## src/rtl/axi4l_mem_master_pkg.sv

```systemverilog
// Shared bus widths, FSM encoding and error data for the AXI4-Lite memory master.
package axi4l_mem_master_pkg;

  localparam int MEM_ADDR_W = 32;
  localparam int MEM_DATA_W = 32;

  localparam logic [2:0] ST_IDLE = 3'd0;
  localparam logic [2:0] ST_WR   = 3'd1;
  localparam logic [2:0] ST_RD_A = 3'd2;
  localparam logic [2:0] ST_RD_D = 3'd3;
  localparam logic [2:0] ST_RESP = 3'd4;

  localparam logic [31:0] ERR_DATA = 32'hDEAD_BEEF;

  function automatic logic is_busy(input logic [2:0] s);
    return (s == ST_WR) || (s == ST_RD_A) || (s == ST_RD_D);
  endfunction

endpackage

```

## src/rtl/axi4l_mem_master.sv

```systemverilog
// Single-outstanding core request port to AXI4-Lite master bridge.
// Optional bus timeout abort: AXI4L_MEM_MASTER_TIMEOUT_EN.
module axi4l_mem_master
  import axi4l_mem_master_pkg::*;
#(
  parameter int ADDR_W      = MEM_ADDR_W,
  parameter int DATA_W      = MEM_DATA_W,
  parameter int TIMEOUT_CYC = 255
) (
  input  logic                clk,
  input  logic                rst_n,
  input  logic                req_valid,
  output logic                req_ready,
  input  logic                req_we,
  input  logic [ADDR_W-1:0]   req_addr,
  input  logic [DATA_W-1:0]   req_wdata,
  input  logic [DATA_W/8-1:0] req_wstrb,
  output logic                resp_valid,
  output logic [DATA_W-1:0]   resp_rdata,
  output logic                resp_err,
  output logic [ADDR_W-1:0]   m_axi_awaddr,
  output logic                m_axi_awvalid,
  input  logic                m_axi_awready,
  output logic [DATA_W-1:0]   m_axi_wdata,
  output logic [DATA_W/8-1:0] m_axi_wstrb,
  output logic                m_axi_wvalid,
  input  logic                m_axi_wready,
  output logic [ADDR_W-1:0]   m_axi_araddr,
  output logic                m_axi_arvalid,
  input  logic                m_axi_arready,
  input  logic [DATA_W-1:0]   m_axi_rdata,
  input  logic                m_axi_rvalid,
  output logic                m_axi_rready
);

  logic [2:0]          r_state;
  logic [2:0]          w_state_base;
  logic [2:0]          w_state_nxt;
  logic [ADDR_W-1:0]   r_addr;
  logic [DATA_W-1:0]   r_wdata;
  logic [DATA_W/8-1:0] r_wstrb;
  logic [DATA_W-1:0]   r_rdata;
  logic                r_awvalid;
  logic                r_wvalid;
  logic                r_arvalid;

  logic w_idle;
  logic w_wr;
  logic w_rd_a;
  logic w_rd_d;
  logic w_resp;
  logic w_accept;
  logic w_wr_fin;
  logic w_cap;
  logic w_tmo;

  assign w_idle = (r_state == ST_IDLE);
  assign w_wr   = (r_state == ST_WR);
  assign w_rd_a = (r_state == ST_RD_A);
  assign w_rd_d = (r_state == ST_RD_D);
  assign w_resp = (r_state == ST_RESP);

  assign w_accept = req_valid & w_idle;

  // A channel whose valid already dropped has completed its handshake.
  assign w_wr_fin = (~r_awvalid | m_axi_awready)
                  & (~r_wvalid | m_axi_wready);

  assign w_cap = m_axi_rvalid
               & (w_rd_d | (w_rd_a & m_axi_arready));

  always_comb begin
    w_state_base = r_state;
    unique case (1'b1)
      w_idle: begin
        if (req_valid)
          w_state_base = req_we ? ST_WR : ST_RD_A;
      end
      w_wr: begin
        if (w_wr_fin)
          w_state_base = ST_RESP;
      end
      w_rd_a: begin
        if (m_axi_arready)
          w_state_base = m_axi_rvalid ? ST_RESP : ST_RD_D;
      end
      w_rd_d: begin
        if (m_axi_rvalid)
          w_state_base = ST_RESP;
      end
      w_resp: w_state_base = ST_IDLE;
      default: w_state_base = ST_IDLE;
    endcase
  end

`ifdef AXI4L_MEM_MASTER_TIMEOUT_EN
  localparam int TW = (TIMEOUT_CYC > 255) ? $clog2(TIMEOUT_CYC + 1) : 8;

  logic [TW-1:0] r_wait;
  logic          r_err;

  // Abort only when no progress is made in the cycle the limit is hit.
  assign w_tmo = is_busy(r_state)
               & (w_state_base == r_state)
               & (r_wait == TW'(TIMEOUT_CYC - 1));

  always_ff @(posedge clk or negedge rst_n) begin
    if (!rst_n) begin
      r_wait <= '0;
      r_err  <= 1'b0;
    end else begin
      if (w_state_nxt != r_state)
        r_wait <= '0;
      else if (is_busy(r_state))
        r_wait <= r_wait + 1'b1;
      if (w_accept)
        r_err <= 1'b0;
      else if (w_tmo)
        r_err <= 1'b1;
    end
  end

  assign resp_err = r_err & w_resp;
`else
  assign w_tmo    = 1'b0;
  assign resp_err = 1'b0;
`endif

  assign w_state_nxt = w_tmo ? ST_RESP : w_state_base;

  always_ff @(posedge clk or negedge rst_n) begin
    if (!rst_n) begin
      r_state   <= ST_IDLE;
      r_addr    <= '0;
      r_wdata   <= '0;
      r_wstrb   <= '0;
      r_rdata   <= '0;
      r_awvalid <= 1'b0;
      r_wvalid  <= 1'b0;
      r_arvalid <= 1'b0;
    end else begin
      r_state <= w_state_nxt;
      if (w_accept) begin
        r_addr    <= req_addr;
        r_wdata   <= req_wdata;
        r_wstrb   <= req_wstrb;
        r_awvalid <= req_we;
        r_wvalid  <= req_we;
        r_arvalid <= ~req_we;
      end
      if (r_awvalid & m_axi_awready)
        r_awvalid <= 1'b0;
      if (r_wvalid & m_axi_wready)
        r_wvalid <= 1'b0;
      if (r_arvalid & m_axi_arready)
        r_arvalid <= 1'b0;
      if (w_cap)
        r_rdata <= m_axi_rdata;
      if (w_tmo) begin
        r_awvalid <= 1'b0;
        r_wvalid  <= 1'b0;
        r_arvalid <= 1'b0;
        r_rdata   <= DATA_W'(ERR_DATA);
      end
    end
  end

  assign req_ready     = w_idle;
  assign resp_valid    = w_resp;
  assign resp_rdata    = r_rdata;
  assign m_axi_awaddr  = r_addr;
  assign m_axi_awvalid = r_awvalid;
  assign m_axi_wdata   = r_wdata;
  assign m_axi_wstrb   = r_wstrb;
  assign m_axi_wvalid  = r_wvalid;
  assign m_axi_araddr  = r_addr;
  assign m_axi_arvalid = r_arvalid;
  assign m_axi_rready  = w_rd_a | w_rd_d;

endmodule

```

## config.mk

```make
export PLATFORM = ihp-sg13g2
export DESIGN_NAME = axi4l_mem_master
export DESIGN_NICKNAME = d
export VERILOG_FILES = /design/src/rtl/axi4l_mem_master_pkg.sv /design/src/rtl/axi4l_mem_master.sv
export SDC_FILE = /design/constraint.sdc
export NUM_CORES = 1
export LEC_CHECK = 0
export BUFFER_PORTS_ARGS = -buffer_cell sg13g2_buf_2
export CAP_MARGIN = 15
export CORE_AREA = 20 20 176 148
export CTS_CLUSTER_DIAMETER = 200
export DETAILED_ROUTE_END_ITERATION = 10
export DIE_AREA = 0 0 196 168
export HOLD_SLACK_MARGIN = 0.06
export PLACE_DENSITY = 0.69
export SLEW_MARGIN = 15
export SYNTH_ARGS = -nofsm -noshare
export SYNTH_HDL_FRONTEND = slang
export SYNTH_SLANG_ARGS = --single-unit
export TNS_END_PERCENT = 30
```

## constraint.sdc

```tcl
create_clock -name clk -period 1.2 [get_ports clk]
set_clock_uncertainty 0.05 [all_clocks]
set_input_delay 0.12 -clock clk [delete_from_list [all_inputs] [get_ports clk]]
set_output_delay 0.12 -clock clk [all_outputs]
set_load 0.005 [all_outputs]
```

==> flow_summary_export.csv, run 1 <==
group,metric,value,unit
logic_synthesis,synth-warning-count,1,
global_routing,number_of_antenna_violations_at_the_first_check_in_global_routing,0,
final_layout,fillers,841,
final_layout,antenna-diode-count,0,
timing,worstMarginPinSlew,199,ps
route,drt-total-wl,21500,um
run_status,outcome,"finished, violations left",
clocking,worst_setup_hold_path_clk_slew,30,ps
timing,timing.setup.tns,0,ps
clocking,max-clock-path-buffers,2,
floorplanning,floorplan.tapcells,0,
route,drc_violation_count_after_routing,0,
route,vias,3456,
logic_synthesis,syn-mean-instance-area,27.1,um^2
timing,drv_fanout,1,
timing,layout_min_cycle_time,1120,ps
floorplanning,core_area,0.0194,mm^2
critical_path,timing_worst_setup_path_type,"flip-flop to flip-flop",
clocking,cts-root-buf,"buf_8",
floorplanning,die_y,168,um
clocking,inserted_clock_buffers,17,
final_layout,syn2layout_area_growth,62.8,%
timing,maxSlewViolCount,0,
global_routing,grt_pass1_vias,3874,
logic_synthesis,synth.ff_latch_count,106,
placed_design,number_of_port_buffers,245,
timing,setup_ws,75.8,ps
clocking,cts_setup_buffers,0,
global_routing,grt_max_degree,17,
global_routing,global_route.overflow_total,0,
logic_synthesis,syn_inst,284,
clocking,tritoncts,"done",
route,number_of_nets_with_antenna_violations_after_detailed_routing,0,
route,metal2Wirelength,12000,um
pwr,p_leak,570,nW
pwr,vdd_ir_drop_max,9650,uV
route,drt-initial-drc-count,120,
critical_path,critical_path.startpoint_type,"flip-flop",
logic_synthesis,synth.distinct_cells,20,
timing,grt_setup_unrepaired,"no",
timing,setup_violation_total_in_the_final_timing_report,0,
global_routing,globalRouteTotalUtil,8.58,%
route,post_drt_wl_per_cell,32.6,um
route,metal4_length,329,um
run,max_cap_viol_count,0,
global_routing,grt_first_pass_wirelength,31200,um
pwr,power.density,1210,mW/mm^2
floorplanning,start_util,39.6,%
logic_synthesis,syn_nets,392,
route,routed_via_density,5.24,
clocking,clkLatencyLatePin,290,ps
timing,fmax,890,MHz
logic_synthesis,yosysSeqAreaShare,67.6,%
clocking,cts.htree.levels,4,
placed_design,finalWeightedCongestion,0.603,
placed_design,post-dp-hpwl,15300,um
route,metal3WireLength,9200,um
final_layout,share_of_layout_cells_above_drive_strength_1,43.7,%
floorplanning,std_cell_rows,33,
timing,slew_headroom,92.0,%
timing,share_of_the_clock_period_used_by_the_worst_path,93.7,%
route,top_signal_layer_used,"Metal5",
timing,hold_viol_final,0,
route,first_pass_iters,4,
run_status,violations_in_the_final_reports,"fanout limit",
floorplanning,top_level_ports,247,
floorplanning,floorplan.die.width,196,um
critical_path,crit_arrival,1250,ps
floorplanning,area_of_the_die,0.0329,mm^2
placed_design,dp_slack,7.68,ps
final_layout,number_of_nets_in_the_layout,763,
final_layout,finalCoreUtilization,64.5,%
critical_path,crit_fanout,8,
worst_hold_path,hold_path_class,"input port to flip-flop",
logic_synthesis,synth_area,0.00768,mm^2
clocking,clock_sink_count,106,
critical_path,worst_ep_required_time,1320,ps
critical_path,worst_setup_path_end_kind,"flip-flop",
Yosys cell counts:
library cell  number  area share [%]
a21oi_1            3            0.35
a22oi_1            1            0.14
and2_1             2            0.24
and4_1             2            0.38
buf_1             34             3.2
buf_2              7            0.83
buf_4              3            0.57
dfrbpq_1         106              68
inv_1              2            0.14
mux2_1           101              24
nand2_1            4            0.38
nand2_2            1            0.14
nand2b_1           3            0.35
nand4_1            3            0.43
nor2_1             3            0.28
nor2b_1            2            0.24
nor3_2             1            0.21
o21ai_1            4            0.47
or2_1              1            0.12
tielo              1           0.094
cell type report:
cell class | instances | area (um^2) | area share (%)
sequential | 106 | 5190 | 41.5
clock buffer | 17 | 749 | 5.99
clock inverter | 6 | 32.7 | 0.261
inverter | 2 | 10.9 | 0.0870
timing repair buffer | 396 | 4390 | 35.1
multi-input combinational | 131 | 2120 | 17.0
tie | 1 | 7.26 | 0.0580
flip-flops by register name (all words and copies together), names as in the netlist:
register / flops
m_axi_araddr: 32
m_axi_arvalid: 1
m_axi_awvalid: 1
m_axi_wdata: 32
m_axi_wstrb: 4
m_axi_wvalid: 1
r_state: 3
resp_rdata: 32
timing repair:
action / in CTS / in global routing
endpoints found under the hold margin: 106 / 0
endpoints found under the setup margin: 0 / 14
gates resized for setup: 0 / 2
hold buffers: 106 / 0
critical path, cell delays in order, from the launching register on:
cell and delay, ps:
dfrbpq_1 240, or2_1 120, and4_2 260, buf_4 170, mux2_1 180
layout by cell type (no fill, tap or decap), drive strengths merged, types with 2 or more instances in the layout:
cell         instances
a21oi                3
and2                 2
and4                 2
buf                307
dfrbpq             106
dlygate4sd3        106
inv                  8
mux2               101
nand2                5
nand2b               3
nand4                3
nor2                 3
nor2b                2
o21ai                4
metal layers:
layer   up-vias  global-route usage (%)
Metal1     1791                       -
Metal2     1617                    21.8
Metal3       46                    13.3
Metal4        2                   0.189
Metal5        -                       0
metrics by stage:
step	total power [mW]	area (um^2)	cells	hold slack [ps]
3_5_place_dp	12.0	9990	530	260
3_3_place_gp	11.9	9990	530	252
5_1_grt	15.8	12500	659	92.9
4_1_cts	15.2	12500	659	70.2
2_1_floorplan	9.66	7680	284	167
6_report	15.2	12500	659	100
path summary, 6_finish.rpt:
kind	to	from	cells after the start	slack, ps
max	resp_rdata[6]	r_state[0]	4	80
min	r_state[1]	m_axi_arready	4	100
min in group asynchronous	m_axi_araddr[2]	rst_n	2	110
max in group asynchronous	m_axi_wdata[0]	rst_n	3	620
min reg2reg	m_axi_wdata[12]	m_axi_wdata[12]	1	270
max reg2reg	resp_rdata[6]	r_state[0]	4	80
kinds of logic after synthesis:
kind of cell / after synthesis / synth area share, %
DFF: 106 / 67.6
muxes: 101 / 23.8
buffers and inverters: 46 / 4.75
and+or+nand+nor: 22 / 2.76
AOI/OAI and AO/OA: 8 / 0.968
other: 1 / 0.0945
where the power goes:
group / switching [mW] / internal, mW
registers: 0.711 / 7.19
logic: 1.56 / 2.74
clock network: 0.983 / 2.01
Power figures use the tool's default switching activity.
==> inputs of run 2 (changes only) <==
--- a/config.mk
+++ b/config.mk
@@ -7,12 +7,14 @@
 export LEC_CHECK = 0
 export BUFFER_PORTS_ARGS = -buffer_cell sg13g2_buf_2
 export CAP_MARGIN = 15
-export CORE_AREA = 20 20 176 148
+export CELL_PAD_IN_SITES_DETAIL_PLACEMENT = 0
+export CELL_PAD_IN_SITES_GLOBAL_PLACEMENT = 1
+export CORE_AREA = 18 18 181 151
 export CTS_CLUSTER_DIAMETER = 200
 export DETAILED_ROUTE_END_ITERATION = 10
-export DIE_AREA = 0 0 196 168
+export DIE_AREA = 0 0 199 169
 export HOLD_SLACK_MARGIN = 0.06
-export PLACE_DENSITY = 0.69
+export PLACE_DENSITY = 0.78
 export SLEW_MARGIN = 15
 export SYNTH_ARGS = -nofsm -noshare
 export SYNTH_HDL_FRONTEND = slang
==> run 2 against run 1 <==
- the flow still finishes with violations (fanout limit)
- sequential share of layout area rose by 0.15 points
- worst hold slack improved by 160 ps
- worst setup slack got worse by 15 ps
- sequential cell count did not move
- combinational power fell by 3%
- via count fell by 2.8%
- critical path type is now input port to flip-flop
- critical endpoint is now resp_rdata[27]
==> flow_summary_export.csv, run 2 (synthesized netlist as in run 1, its figures left out) <==
group,metric,value,unit
route,post_drt_wl_per_cell,30.6,um
timing,hold_ws,263,ps
pwr,power.density,1210,mW/mm^2
final_layout,antenna-diode-count,0,
critical_path,worst_ep_required_time,1330,ps
global_routing,global_route.overflow_total,0,
final_layout,number_of_nets_in_the_layout,757,
timing,timing.setup.tns,0,ps
placed_design,area_post_placement,0.00992,mm^2
timing,hold_viol_final,0,
global_routing,grt_first_pass_wirelength,29300,um
final_layout,most-common-layout-cells,"buf_2, dlygate4sd3_1, dfrbpq_1, mux2_1, buf_1",
global_routing,number_of_antenna_violations_at_the_first_check_in_global_routing,0,
run,max_cap_viol_count,0,
timing,fmax,878,MHz
timing,setup_violation_total_in_the_final_timing_report,0,
floorplanning,core_area,0.0209,mm^2
clocking,cts.htree.levels,4,
critical_path,worst_setup_path_end_kind,"flip-flop",
clocking,worst_setup_hold_path_clk_slew,30,ps
route,drt-total-wl,20000,um
route,drc_violation_count_after_routing,0,
timing,maxSlewViolCount,0,
placed_design,number_of_cells_in_the_design_after_placement,522,
timing,share_of_the_clock_period_used_by_the_worst_path,94.9,%
clocking,clkLatencyLatePin,290,ps
timing,worstMarginPinSlew,223,ps
placed_design,post-dp-hpwl,15100,um
critical_path,crit_arrival,1270,ps
final_layout,final_design_area_no_fill,0.0125,mm^2
final_layout,fillers,1010,
placed_design,finalWeightedCongestion,0.589,
floorplanning,floorplan.die.width,199,um
global_routing,grt_pass1_vias,3826,
final_layout,share_of_layout_cells_above_drive_strength_1,43.0,%
floorplanning,floorplan.tapcells,0,
final_layout,ff_latch_area,0.00519,mm^2
critical_path,critical_path.startpoint_type,"input port",
worst_hold_path,min_delay_path_depth,1,
critical_path,crit_fanout,8,
route,drt-initial-drc-count,157,
clocking,cts-root-buf,"buf_8",
floorplanning,die_y,169,um
timing,slew_headroom,91.1,%
route,first_pass_iters,4,
clocking,tritoncts,"done",
timing,grt_setup_unrepaired,"no",
final_layout,multi_input_comb_area,0.00212,mm^2
floorplanning,std_cell_rows,34,
global_routing,grt_max_degree,17,
route,number_of_nets_with_antenna_violations_after_detailed_routing,0,
final_layout,syn2layout_area_growth,62.2,%
floorplanning,top_level_ports,247,
critical_path,rr_worst_depth,5,
pwr,vdd_ir_drop_max,10100,uV
floorplanning,start_util,36.7,%
pwr,p_leak,660,nW
critical_path,timing_worst_setup_path_type,"input port to flip-flop",
clocking,max-clock-path-buffers,2,
route,vias,3359,
placed_design,number_of_port_buffers,245,
floorplanning,area_of_the_die,0.0336,mm^2
timing,layout_min_cycle_time,1140,ps
run_status,outcome,"finished, violations left",
route,routed_via_density,5.14,
run_status,violations_in_the_final_reports,"fanout limit",
final_layout,mostFrequentLayoutCell,"buf_2",
timing,drv_fanout,1,
clocking,clock_sink_count,106,
final_layout,stdcell_count,653,
worst_hold_path,hold_path_class,"flip-flop to flip-flop",
clocking,inserted_clock_buffers,17,
global_routing,globalRouteTotalUtil,7.87,%
run 2: cell types whose count changed in the layout (fill, tap and decap cells not counted), sizes merged:
cell,previous run,this run
buf,307,300
dlygate4sd3,106,107
run 2: report_power, final:
group | internal (mW) | switching, mW
clock | 2.01 | 1.00
combinational | 2.69 | 1.49
sequential | 7.19 | 0.701
run 2: final timing paths:
check	slack, ps	startpoint	endpoint
min in group asynchronous	430	rst_n	m_axi_araddr[6]
worst max register to register	80	r_state[0]	m_axi_araddr[30]
worst min-delay path	260	m_axi_wdata[13]	m_axi_wdata[13]
max in group asynchronous	280	rst_n	resp_rdata[9]
worst max-delay path	60	m_axi_arready	resp_rdata[27]
worst min register to register	260	m_axi_wdata[13]	m_axi_wdata[13]
run 2: timing repair:
item / in CTS / in global routing
setup endpoints to repair: 0 / 31
resized for setup: 0 / 3
endpoints found under the hold margin: 105 / 3
setup buffers: 0 / 1
hold buffers: 106 / 1
run 2: worst max-delay path, cell delays in order:
cell and delay, ps:
dlygate4sd3_1 350, buf_2 110, or2_1 90, and4_1 180
buf_8 100, buf_4 130, mux2_1 180
run 2: final cells by class:
cell class                 count  area share [%]
tie                            1          0.0582
clock inverter                 6           0.262
inverter                       2          0.0873
clock buffer                  17            6.01
sequential                   106            41.7
timing repair buffer         390            34.9
multi-input combinational    131            17.0
run 2: per-stage QoR:
stage,util (%),setup slack (ps),power (mW)
after floorplan,-,117,9.66
after global placement,47.4,76.9,11.8
after detailed placement,47.4,48.9,11.9
after CTS,59.5,50.4,15.2
after global routing,59.6,2.25,15.8
final,59.6,60.8,15.1
run 2: metal layers:
layer   vias to the layer above  wire [um]  GRT usage [%]
Metal3                       26       8640           12.5
Metal2                     1550      11100           19.5
Metal5                        -          0              0
Metal1                     1783          -              -
Metal4                        0        298          0.184
